<file path="src/rtl/seg7_pkg.sv">
// Shared 7-segment constants and helpers.
// Segment bit order is g..a from MSB to LSB.
package seg7_pkg;

  localparam int SEG_A = 0;
  localparam int SEG_G = 6;

  typedef logic [SEG_G:SEG_A] seg_t;

  localparam seg_t SEG_0     = 7'b0111111;
  localparam seg_t SEG_1     = 7'b0000110;
  localparam seg_t SEG_2     = 7'b1011011;
  localparam seg_t SEG_3     = 7'b1001111;
  localparam seg_t SEG_4     = 7'b1100110;
  localparam seg_t SEG_5     = 7'b1101101;
  localparam seg_t SEG_6     = 7'b1111101;
  localparam seg_t SEG_7     = 7'b0000111;
  localparam seg_t SEG_8     = 7'b1111111;
  localparam seg_t SEG_9     = 7'b1101111;
  localparam seg_t SEG_BLANK = 7'b0000000;

  function automatic seg_t seg_pol(
    input seg_t v,
    input logic low
  );
    return low ? ~v : v;
  endfunction

endpackage

</file>
<file path="src/rtl/bcd_seg_decoder.sv">
// BCD digit to active-high segment pattern.
// Codes 10..15 decode to blank.
module bcd_seg_decoder
  import seg7_pkg::*;
(
  input  logic [3:0] code,
  output seg_t       seg
);

  always_comb begin
    seg = SEG_BLANK;
    case (code)
      4'd0:    seg = SEG_0;
      4'd1:    seg = SEG_1;
      4'd2:    seg = SEG_2;
      4'd3:    seg = SEG_3;
      4'd4:    seg = SEG_4;
      4'd5:    seg = SEG_5;
      4'd6:    seg = SEG_6;
      4'd7:    seg = SEG_7;
      4'd8:    seg = SEG_8;
      4'd9:    seg = SEG_9;
      default: seg = SEG_BLANK;
    endcase
  end

endmodule

</file>
<file path="src/rtl/bcd_7seg_scan_driver.sv">
// Time-multiplexed multi-digit 7-segment driver with
// shadow load, leading-zero blanking and anode guard.
module bcd_7seg_scan_driver
  import seg7_pkg::*;
#(
  parameter int NUM_DIGITS     = 4,
  parameter int SCAN_DIV       = 50000,
  parameter int GUARD          = 2,
  parameter int BLANK_LEADING  = 1,
  parameter int SEG_ACTIVE_LOW = 0,
  parameter int AN_ACTIVE_LOW  = 1
) (
  input  logic                          clk,
  input  logic                          rst_n,
  input  logic [4*NUM_DIGITS-1:0]       bcd_in,
  input  logic [NUM_DIGITS-1:0]         dp_in,
  input  logic                          load,
  output logic [6:0]                    seg,
  output logic                          dp,
  output logic [NUM_DIGITS-1:0]         an,
  output logic [$clog2(NUM_DIGITS)-1:0] digit_idx,
  output logic                          frame_done
);

  localparam int IW = $clog2(NUM_DIGITS);
  localparam int PW = $clog2(SCAN_DIV);

  localparam logic SEG_LOW = (SEG_ACTIVE_LOW != 0);
  localparam logic AN_LOW  = (AN_ACTIVE_LOW != 0);
  localparam logic BLK_EN  = (BLANK_LEADING != 0);

  logic [NUM_DIGITS-1:0][3:0] sh_bcd;
  logic [NUM_DIGITS-1:0]      sh_dp;
  logic [PW-1:0]              pres;
  logic [IW-1:0]              idx;

  logic [NUM_DIGITS-1:0] lz;
  logic [NUM_DIGITS-1:0] one_hot;
  logic [NUM_DIGITS-1:0] an_nxt;
  logic [3:0]            cur;
  seg_t                  dec_seg;
  seg_t                  seg_nxt;
  logic                  blank;
  logic                  last_tick;
  logic                  last_dig;

  seg_t                  seg_r;
  logic                  dp_r;
  logic [NUM_DIGITS-1:0] an_r;
  logic                  fd_r;

  // lz[k]: digits NUM_DIGITS-1 down to k are all zero
  always_comb begin
    logic z;
    z  = 1'b1;
    lz = '0;
    for (int k = NUM_DIGITS - 1; k >= 0; k--) begin
      z     = z & (sh_bcd[k] == 4'd0);
      lz[k] = z;
    end
  end

  assign cur       = sh_bcd[idx];
  assign last_tick = (pres == PW'(SCAN_DIV - 1));
  assign last_dig  = (idx == IW'(NUM_DIGITS - 1));
  assign blank     = BLK_EN && (idx != '0) && lz[idx];
  assign one_hot   = NUM_DIGITS'(1) << idx;
  assign an_nxt    = (pres < PW'(GUARD)) ? '0 : one_hot;
  assign seg_nxt   = blank ? SEG_BLANK : dec_seg;

  bcd_seg_decoder u_dec (
    .code (cur),
    .seg  (dec_seg)
  );

  always_ff @(posedge clk or negedge rst_n) begin
    if (!rst_n) begin
      sh_bcd <= '0;
      sh_dp  <= '0;
    end else if (load) begin
      sh_bcd <= bcd_in;
      sh_dp  <= dp_in;
    end
  end

  always_ff @(posedge clk or negedge rst_n) begin
    if (!rst_n) begin
      pres <= '0;
      idx  <= '0;
    end else if (last_tick) begin
      pres <= '0;
      idx  <= last_dig ? '0 : idx + 1'b1;
    end else begin
      pres <= pres + 1'b1;
    end
  end

  always_ff @(posedge clk or negedge rst_n) begin
    if (!rst_n) begin
      seg_r <= SEG_BLANK;
      dp_r  <= 1'b0;
      an_r  <= '0;
      fd_r  <= 1'b0;
    end else begin
      seg_r <= seg_nxt;
      dp_r  <= sh_dp[idx];
      an_r  <= an_nxt;
      fd_r  <= last_tick && last_dig;
    end
  end

  assign seg        = seg_pol(seg_r, SEG_LOW);
  assign dp         = dp_r ^ SEG_LOW;
  assign an         = an_r ^ {NUM_DIGITS{AN_LOW}};
  assign digit_idx  = idx;
  assign frame_done = fd_r;

endmodule

</file>
<file path="config.mk">
export PLATFORM = ihp-sg13g2
export DESIGN_NAME = bcd_7seg_scan_driver
export DESIGN_NICKNAME = d
export VERILOG_FILES = /design/src/rtl/seg7_pkg.sv /design/src/rtl/bcd_seg_decoder.sv /design/src/rtl/bcd_7seg_scan_driver.sv
export SDC_FILE = /design/constraint.sdc
export NUM_CORES = 1
export LEC_CHECK = 0
export ABC_AREA = 1
export BUFFER_PORTS_ARGS = -buffer_cell sg13g2_buf_1
export CORE_MARGIN = 20
export CORE_UTILIZATION = 45
export CTS_BUF_LIST = sg13g2_buf_16
export DETAILED_ROUTE_END_ITERATION = 10
export GPL_TIMING_DRIVEN = 0
export PLACE_DENSITY = 0.68
export SYNTH_ARGS = -nofsm -noshare
export SYNTH_HDL_FRONTEND = slang
export SYNTH_SLANG_ARGS = --single-unit
</file>
<file path="constraint.sdc">
create_clock -name clk -period 2.1 [get_ports clk]
set_input_delay 0.315 -clock clk [delete_from_list [all_inputs] [get_ports clk]]
set_output_delay 0.315 -clock clk [all_outputs]
set_load 0.02 [all_outputs]
</file>
==> reports/results.tsv, run 1 <==
stage	metric	value	unit
synthesis	yosys-top-cells-count	51 x dfrbpq_1, 31 x inv_1, 24 x nor2_1, 19 x nand2_1	
detailed_routing	routedLengthmetal2	3292	um
floorplan	die_height	134.9	um
place	place_congestion	0.5132	
detailed_routing	vias	1605	
clocking	cts_buffers	9	
clocking	ctsResizeCount	0	
sta	max_slew.worst_pin.slew	0.3128	ns
sta	tns	0	ns
grt	use_metal3	8.113	%
synthesis	synth_cell_types	23	
synthesis	synth-seq-cells	51	
detailed_routing	first_pass_iters	4	
layout	drive_gt1_share	5.018	%
synthesis	syn-cell-area	4053	um^2
floorplan	boundaryPins	38	
sta	slew_headroom	87.52	%
detailed_routing	post_drt_wl_per_cell	22.87	um
sta	period_share	72.64	%
sta	period_needed	1.525	ns
power	powerDensity	498.4	nW/um^2
floorplan	rows	24	
synthesis	ys_warn_count	1	
sta	drv_fanout	0	
critical_path	worst_setup_path_start_kind	flop	
layout	antenna_cells	0	
detailed_routing	ant_nets	0	
layout	area_growth	19.16	%
grt	grt.overflow.total	0	
detailed_routing	viasPerCell	5.753	
grt	grt_pass1_wl	9662	um
critical_path	arrival	1.57	ns
synthesis	yosys-top-cells-area	dfrbpq_1 62%, mux2_1 6.7%, nor2_1 4.3%	
synthesis	synth_top_area_cell	dfrbpq_1	
floorplan	tapCellCount	0	
clocking	hold_buffers	0	
synthesis	yosysTopAreaCellShare	61.64	%
place	dpl.cell_count	265	
synthesis	yosysMostFrequentCell	dfrbpq_1	
floorplan	dieArea	18200	um^2
clocking	cts_tree	done	
critical_path	required	2.15	ns
layout	nets	299	
clocking	htree_levels	3	
synthesis	ys_seq_area_share	61.64	%
clocking	cts_root_buffer	buf_16	
sta	fmaxAchievable	655.6	MHz
grt	use_metal4	0	%
sta	skew	0.002815	ns
layout	postLayoutCellArea	4830	um^2
power	power	2.407	mW
power	p_leak	265.2	nW
clocking	clock_latency	0.16	ns
sta	drv_slew	0	
grt	grt_pass1_vias	1569	
detailed_routing	metal3_wirelength	3026	um
synthesis	synth_area_per_cell	18.59	um^2
synthesis	postSynthCellCount	218	
layout	instances_no_fill	279	
sta	finalHoldViolCount	0	
grt	grt.total_usage	4.996	%
detailed_routing	drc_errors	0	
critical_path	end_kind	flop	
flow_run	drv_cap	0	
critical_path	crit_type	reg -> reg	
detailed_routing	dr_wl_metal4	61	um
grt	metal2_usage	12.38	%
critical_path	worstPathMaxFanout	5	
place	dpl.hpwl	4956	um
floorplan	core	8578	um^2
clocking	clk_pin_slew	0.02	ns
detailed_routing	wirelength	6380	um
grt	grt_antenna_before_repair	0	
synthesis	syn_nets	241	
clocking	cts_buffer_depth	2	
detailed_routing	drt-initial-drc-count	86	
power	vdd_drop_max	0.003804	V
clocking	numClockSinks	51	
clocking	cts_setup_buffers	0	
layout	utilization	56.30	%
grt	grt_start_max_net_pins	9	
sta	setup_viol	0	
sta	rsz0062_at_grt	false	
place	postPlaceCellArea	4394	um^2
grt	top_usage_layer	Metal2	
floorplan	die_x	134.9	um
floorplan	initial_core_util	47.25	%
synthesis	ys_dominant_reg_cell	dfrbpq_1	
place	io_buffers	36	
hold_path	worstHoldPathType	reg -> reg	
run_status	status	finished, final reports clean	
## path summary, 6_finish.rpt
check / startpoint / to / slack [ns] / cells past startpoint
max: pres[1] / pres[15] / 0.57 / 9
min: pres[0] / pres[0] / 0.28 / 1
max reg2reg: pres[1] / pres[15] / 0.57 / 9
min reg2reg: pres[0] / pres[0] / 0.28 / 1
max in group asynchronous: rst_n / sh_bcd[1] / 1.11 / 4
min in group asynchronous: rst_n / seg[3] / 0.62 / 3
## area by class of cell
type,count,area [um^2]
multi-input combinational,132,1355
sequential,51,2498
clock buffer,9,408.2
fill,448,3749
timing repair buffer,47,341.1
inverter,31,168.7
clock inverter,5,27.22
buffer,4,30.84
## sequential cells by signal, summed over array words and instances (netlist names)
name / cells
seg: 7
sh_bcd: 16
pres: 16
digit_idx: 2
frame_done: 1
sh_dp: 4
dp: 1
an_r: 4
## layer usage
layer	vias to the layer above	part of all wire [%]
Metal5	-	0
Metal4	0	0.96
Metal3	16	47
Metal2	709	52
Metal1	880	-
## stage by stage
step           hold WS (ns)  worst slack [ns]
2_1_floorplan        0.2578            0.8260
3_3_place_gp         0.2692            0.3721
3_5_place_dp         0.2720            0.5771
4_1_cts              0.2786            0.5680
5_1_grt              0.2899            0.3871
6_report             0.2756            0.5747
## report_power, final
group	internal, mW	switching (mW)
combinational	0.0508	0.0692
sequential	1.36	0.0173
clock	0.629	0.276
## placed cells by master (no fill, tap or decap)
cell type,instances
nor4_1,4
dfrbpq_1,51
buf_16,9
xor2_1,1
inv_1,36
mux2_1,15
and3_1,2
nand2_2,1
nand3b_1,1
o21ai_1,15
nor2_1,24
xnor2_1,6
and2_1,1
a22oi_1,7
nand3_1,8
nand4_1,1
nor3_2,3
nand2_1,19
buf_1,50
nor2b_1,8
and4_1,1
a21oi_1,6
nor3_1,9
buf_2,1
## cell families after synthesis
| group | share of synthesized area [%] |
|---|---|
| AOI/OAI and AO/OA | 6.574 |
| xor gates and xnor gates | 2.507 |
| buffers and inverters | 4.924 |
| DFF | 61.64 |
| muxes | 6.715 |
| and+or+nand+nor | 17.64 |
## critical path: stages (launching register included)
cell and delay, ns:
dfrbpq_1 0.21, nand2_2 0.08, nor3_2 0.16, nand3_1 0.18, nor3_2 0.15, nand3_1 0.23, nor3_2 0.16, nand3_1 0.13
nand3_1 0.06, nand2_1 0.05
Power figures use the tool's default switching activity.
==> inputs of run 2 (changes only) <==
--- a/config.mk
+++ b/config.mk
@@ -5,14 +5,14 @@
 export SDC_FILE = /design/constraint.sdc
 export NUM_CORES = 1
 export LEC_CHECK = 0
-export ABC_AREA = 1
+export ABC_AREA = 0
 export BUFFER_PORTS_ARGS = -buffer_cell sg13g2_buf_1
 export CORE_MARGIN = 20
 export CORE_UTILIZATION = 45
 export CTS_BUF_LIST = sg13g2_buf_16
 export DETAILED_ROUTE_END_ITERATION = 10
 export GPL_TIMING_DRIVEN = 0
-export PLACE_DENSITY = 0.68
+export PLACE_DENSITY = 0.7
 export SYNTH_ARGS = -nofsm -noshare
 export SYNTH_HDL_FRONTEND = slang
 export SYNTH_SLANG_ARGS = --single-unit
==> constraint.sdc (replaced) <==
create_clock -name clk -period 1.3 [get_ports clk]
set_input_delay 0.195 -clock clk [delete_from_list [all_inputs] [get_ports clk]]
set_output_delay 0.195 -clock clk [all_outputs]
set_load 0.02 [all_outputs]
==> reports/results.tsv, run 2 <==
stage	metric	value	unit
synthesis	syn_nets	201	
power	p_leak	263.3	nW
hold_path	min_path_cells	2	
power	power	3.920	mW
grt	grt_pass1_vias	1589	
sta	fmaxAchievable	807.9	MHz
clocking	cts_buffer_depth	2	
critical_path	crit_buf_inv	4	
sta	finalHoldViolCount	0	
synthesis	syn-cell-area	4130	um^2
sta	slew_headroom	87.02	%
sta	holdWs	0.2216	ns
critical_path	slowest_stage	mux4_1	
clocking	clock_latency	0.16	ns
synthesis	ys_warn_count	1	
power	powerDensity	787.0	nW/um^2
synthesis	synth_comb_area_leader	simple AND/OR/NAND/NOR gates	
layout	final_common_cell	buf_1	
sta	skew	0.001413	ns
synthesis	yosysMostFrequentCell	dfrbpq_1	
run_status	status	finished, final reports clean	
critical_path	required	1.35	ns
synthesis	synth_cell_types	26	
floorplan	initial_core_util	47.65	%
critical_path	arrival	1.28	ns
synthesis	synth_compound_area_share	2.768	%
synthesis	ys_dominant_reg_cell	dfrbpq_1	
grt	grt.total_usage	5.126	%
synthesis	ys_seq_area_share	60.50	%
clocking	numClockSinks	51	
synthesis	yosys.area_share.simple	13.88	%
floorplan	die_height	135.8	um
critical_path	reg2reg_to	seg[6]	
grt	grt_pass1_wl	10240	um
critical_path	cp.depth	8	
synthesis	synthMuxAreaShare	13.84	%
detailed_routing	vias	1449	
clocking	cts_tree	done	
detailed_routing	first_pass_iters	4	
sta	tns	0	ns
sta	max_slew.worst_pin.slew	0.3256	ns
critical_path	slowest_delay	0.27	ns
synthesis	yosys-top-cells-count	51 x dfrbpq_1, 21 x mux2_1, 11 x xnor2_1, 9 x inv_1, 9 x nor2_1	
layout	antenna_cells	0	
critical_path	ff2ff_setup_slack	0.06	ns
critical_path	cp_cell_sequence	buf_16, buf_4, mux4_1, buf_1, buf_2, nor2_1, nand2b_1, and3_1	
detailed_routing	post_drt_wl_per_cell	25.77	um
grt	grt_antenna_before_repair	0	
critical_path	reg2reg_depth	8	
floorplan	tapCellCount	0	
place	place_ws	-0.2800	ns
clocking	cts_buffers	9	
clocking	htree_levels	3	
critical_path	crit_type	reg -> reg	
critical_path	worstReg2RegStart	digit_idx[1]	
layout	nets	265	
floorplan	die_x	135.8	um
place	place_congestion	0.5235	
critical_path	worst_setup_path_start_kind	flop	
sta	drv_slew	0	
synthesis	synth_top_area_cell	dfrbpq_1	
layout	area_growth	20.61	%
hold_path	worstHoldPathType	in -> reg	
hold_path	min_to	sh_bcd[10]	
detailed_routing	drt-initial-drc-count	67	
floorplan	core	8666	um^2
detailed_routing	wirelength	6313	um
synthesis	synth_xor_area_share	5.975	%
sta	period_share	95.21	%
sta	worst_slack	0.06222	ns
sta	drv_fanout	0	
place	dpl.hpwl	4889	um
clocking	clk_pin_slew	0.02	ns
detailed_routing	viasPerCell	5.914	
grt	grt_start_max_net_pins	9	
sta	period_needed	1.238	ns
floorplan	rows	24	
power	vdd_drop_max	0.006093	V
detailed_routing	ant_nets	0	
floorplan	boundaryPins	38	
hold_path	min_from	bcd_in[10]	
flow_run	drv_cap	0	
synthesis	synth_area_per_cell	23.20	um^2
clocking	cts_root_buffer	buf_16	
grt	grt.overflow.total	0	
clocking	hold_buffers	0	
detailed_routing	drc_errors	0	
synthesis	yosys-top-cells-area	dfrbpq_1 61%, mux2_1 9.2%, mux4_1 4.6%	
critical_path	worstPathMaxFanout	8	
synthesis	synth-seq-cells	51	
place	io_buffers	36	
synthesis	postSynthCellCount	178	
synthesis	yosysTopAreaCellShare	60.50	%
critical_path	crit_family	buffers and inverters	
floorplan	dieArea	18440	um^2
sta	setup_viol	0	
critical_path	end_kind	flop	
layout	drive_gt1_share	8.571	%
layout	layout_common_cells	51 x buf_1, 50 x dfrbpq_1, 21 x mux2_1	
[run 2: cell types whose count changed after synthesis, moves of 7 or more]
cell	previous run	this run
a22oi_1	7	0
and2_1	1	8
inv_1	31	9
nand2_1	19	5
nor2_1	24	9
o21ai_1	15	5
[run 2: final cells by class]
cell class | count | area, um^2
repair buffers | 53 | 410.1
clock inverters | 5 | 27.22
plain buffers | 5 | 76.20
flip-flops and latches | 51 | 2500
multi-input cells | 113 | 1510
fillers | 440 | 3685
clock buffers | 9 | 408.2
inverters | 9 | 48.99
[run 2: timing repair]
| item | 4_1_cts | 5_1_grt |
|---|---|---|
| setup buffers | 4 | 1 |
| endpoints found under the hold margin | 0 | 0 |
| pin swaps | 0 | 2 |
| endpoints found under the setup margin | 7 | 6 |
| resized for setup | 3 | 4 |
[run 2: layer usage]
metal,wire length (um),vias up,share of wire [%],track usage (%)
Metal1,-,808,-,-
Metal2,3383,637,54,12.74
Metal3,2908,4,46,8.288
Metal4,22,0,0.35,0
Metal5,0,-,0,0
[run 2: where the power goes]
part	total [mW]	switching (mW)	internal [mW]
registers	2.24	0.0317	2.21
logic	0.213	0.109	0.104
clock network	1.47	0.453	1.02
[run 2: cell families (layout without fill, tap and decap cells)]
logic type,Yosys count,count (layout)
AO/OA/AOI/OAI,12,12
buffers and inverters,14,81
XOR/XNOR,17,17
AND/OR/NAND/NOR,58,58
flip-flops,51,51
multiplexers,26,26
[run 2: worst max-delay path by stage]
stage	startpoint	endpoint	slack, ns
floorplan	digit_idx[1]	seg[4]	0.14
global placement	rst_n	pres[10]	-0.31
detailed placement	digit_idx[1]	seg[0]	-0.28
CTS	digit_idx[1]	seg[3]	0.02
global route	digit_idx[1]	seg[3]	-0.002
finish	digit_idx[1]	seg[6]	0.06
[run 2: stage by stage]
step,area (um^2),cells,utilization (%)
after floorplan,4130,178,-
after global placement,4391,214,50.67
after detailed placement,4478,226,51.68
after CTS,4961,244,57.24
after global routing,4981,245,57.47
final,4981,245,57.47
==> inputs of run 3 (changes only) <==
--- a/config.mk
+++ b/config.mk
@@ -8,11 +8,10 @@
 export ABC_AREA = 0
 export BUFFER_PORTS_ARGS = -buffer_cell sg13g2_buf_1
 export CORE_MARGIN = 20
-export CORE_UTILIZATION = 45
+export CORE_UTILIZATION = 40
 export CTS_BUF_LIST = sg13g2_buf_16
 export DETAILED_ROUTE_END_ITERATION = 10
 export GPL_TIMING_DRIVEN = 0
-export PLACE_DENSITY = 0.7
 export SYNTH_ARGS = -nofsm -noshare
 export SYNTH_HDL_FRONTEND = slang
 export SYNTH_SLANG_ARGS = --single-unit
==> reports/results.tsv, run 3 (synthesis gave the netlist of run 2 again) <==
stage	metric	value	unit
place	place_congestion	0.4951	
clocking	clock_latency	0.16	ns
hold_path	worstHoldPathType	in -> reg	
floorplan	core	9954	um^2
grt	grt_antenna_before_repair	0	
detailed_routing	drt-initial-drc-count	44	
power	vdd_drop_max	0.01508	V
clocking	cts_buffer_depth	2	
floorplan	tapCellCount	0	
hold_path	min_path_cells	2	
critical_path	end_kind	flop	
sta	finalHoldViolCount	0	
floorplan	boundaryPins	38	
critical_path	ff2ff_setup_slack	0.06	ns
detailed_routing	wirelength	6218	um
sta	slew_headroom	88.56	%
hold_path	min_from	bcd_in[0]	
power	p_leak	341.4	nW
sta	drv_slew	0	
clocking	htree_levels	3	
detailed_routing	viasPerCell	5.839	
detailed_routing	first_pass_iters	4	
place	io_buffers	36	
place	postPlaceCellArea	4485	um^2
detailed_routing	drc_errors	0	
detailed_routing	ant_nets	0	
sta	period_share	95.52	%
power	powerDensity	782.1	nW/um^2
layout	layout_common_cells	57 x buf_1, 50 x dfrbpq_1, 21 x mux2_1	
critical_path	reg2reg_to	seg[3]	
detailed_routing	vias	1454	
detailed_routing	post_drt_wl_per_cell	24.97	um
layout	drive_gt1_share	7.631	%
clocking	cts_buffers	9	
power	power	3.911	mW
sta	holdWs	0.2229	ns
floorplan	die_height	141.6	um
sta	skew	0.001015	ns
layout	postLayoutCellArea	5000	um^2
grt	grt.total_usage	4.433	%
critical_path	reg2reg_depth	7	
flow_run	drv_cap	0	
sta	fmaxAchievable	805.3	MHz
grt	grt_pass1_wl	9792	um
layout	instances_no_fill	249	
run_status	status	finished, final reports clean	
clocking	cts_root_buffer	buf_16	
grt	grt.overflow.total	0	
sta	max_slew.worst_pin.slew	0.2867	ns
sta	period_needed	1.242	ns
floorplan	die_x	141.6	um
critical_path	crit_type	reg -> reg	
sta	setup_viol	0	
sta	drv_fanout	0	
hold_path	min_to	sh_bcd[0]	
critical_path	worstReg2RegStart	digit_idx[1]	
floorplan	rows	26	
grt	grt_start_max_net_pins	9	
floorplan	dieArea	20050	um^2
layout	antenna_cells	0	
clocking	numClockSinks	51	
grt	grt_pass1_vias	1574	
critical_path	arrival	1.26	ns
clocking	clk_pin_slew	0.02	ns
place	dpl.hpwl	4763	um
clocking	cts_tree	done	
critical_path	worstPathMaxFanout	8	
layout	area_growth	21.09	%
critical_path	worst_setup_path_start_kind	flop	
critical_path	required	1.31	ns
floorplan	initial_core_util	41.49	%
place	dpl.cell_count	227	
layout	final_common_cell	buf_1	
layout	nets	269	
[run 3: where the power goes]
group          total [mW]  internal, mW  switching [mW]
clock network        1.46          1.02           0.444
registers            2.24          2.21          0.0305
logic               0.214         0.106           0.109
total                3.91          3.33           0.583
[run 3: how the worst max path moves through the flow]
| stage | cells after the start | slack [ns] | start | endpoint |
|---|---|---|---|---|
| 5_1_grt | 7 | -0.01 | digit_idx[1] | seg[3] |
| 3_5_place_dp | 6 | -0.29 | digit_idx[1] | seg[3] |
| 6_report | 7 | 0.06 | digit_idx[1] | seg[3] |
| 2_1_floorplan | 5 | 0.14 | digit_idx[1] | seg[4] |
| 4_1_cts | 7 | 0.02 | digit_idx[1] | seg[3] |
| 3_3_place_gp | 1 | -0.30 | rst_n | sh_dp[1] |
[run 3: final cells by class]
type | count | area, um^2
inverters | 9 | 48.99
clock buffers | 9 | 408.2
multi-input cells | 113 | 1510
plain buffers | 5 | 76.20
clock inverters | 5 | 27.22
repair buffers | 57 | 430.0
fillers | 562 | 4953
flip-flops and latches | 51 | 2500
[run 3: worst max-delay path, cell delays in order, from the launching register on]
cell and delay, ns:
dfrbpq_2 0.20, buf_16 0.08, buf_4 0.13, mux4_1 0.30
o21ai_1 0.13, o21ai_1 0.07, buf_4 0.10, a221oi_1 0.09
[run 3: routing by layer]
| layer | GRT usage [%] | part of all wire, % | routed length (um) |
|---|---|---|---|
| Metal5 | 0 | 0 | 0 |
| Metal4 | 0 | 0.26 | 16 |
| Metal3 | 7.189 | 45 | 2809 |
| Metal2 | 11.00 | 55 | 3391 |
[run 3: per-stage QoR]
step | TNS (ns) | util (%) | setup WS, ns
after floorplan | 0 | - | 0.1424
after global placement | -14.83 | 44.11 | -0.2986
after detailed placement | -1.569 | 45.06 | -0.2867
after CTS | 0 | 50.07 | 0.01703
after global routing | -0.01291 | 50.24 | -0.01291
final | 0 | 50.24 | 0.05828
[run 3: repair_timing]
action | 4_1_cts | 5_1_grt
pin swaps | 0 | 1
gates resized for setup | 4 | 1
setup buffers | 6 | 2
endpoints found under the hold margin | 0 | 0
setup endpoints to repair | 7 | 4
hold buffers | 0 | 0
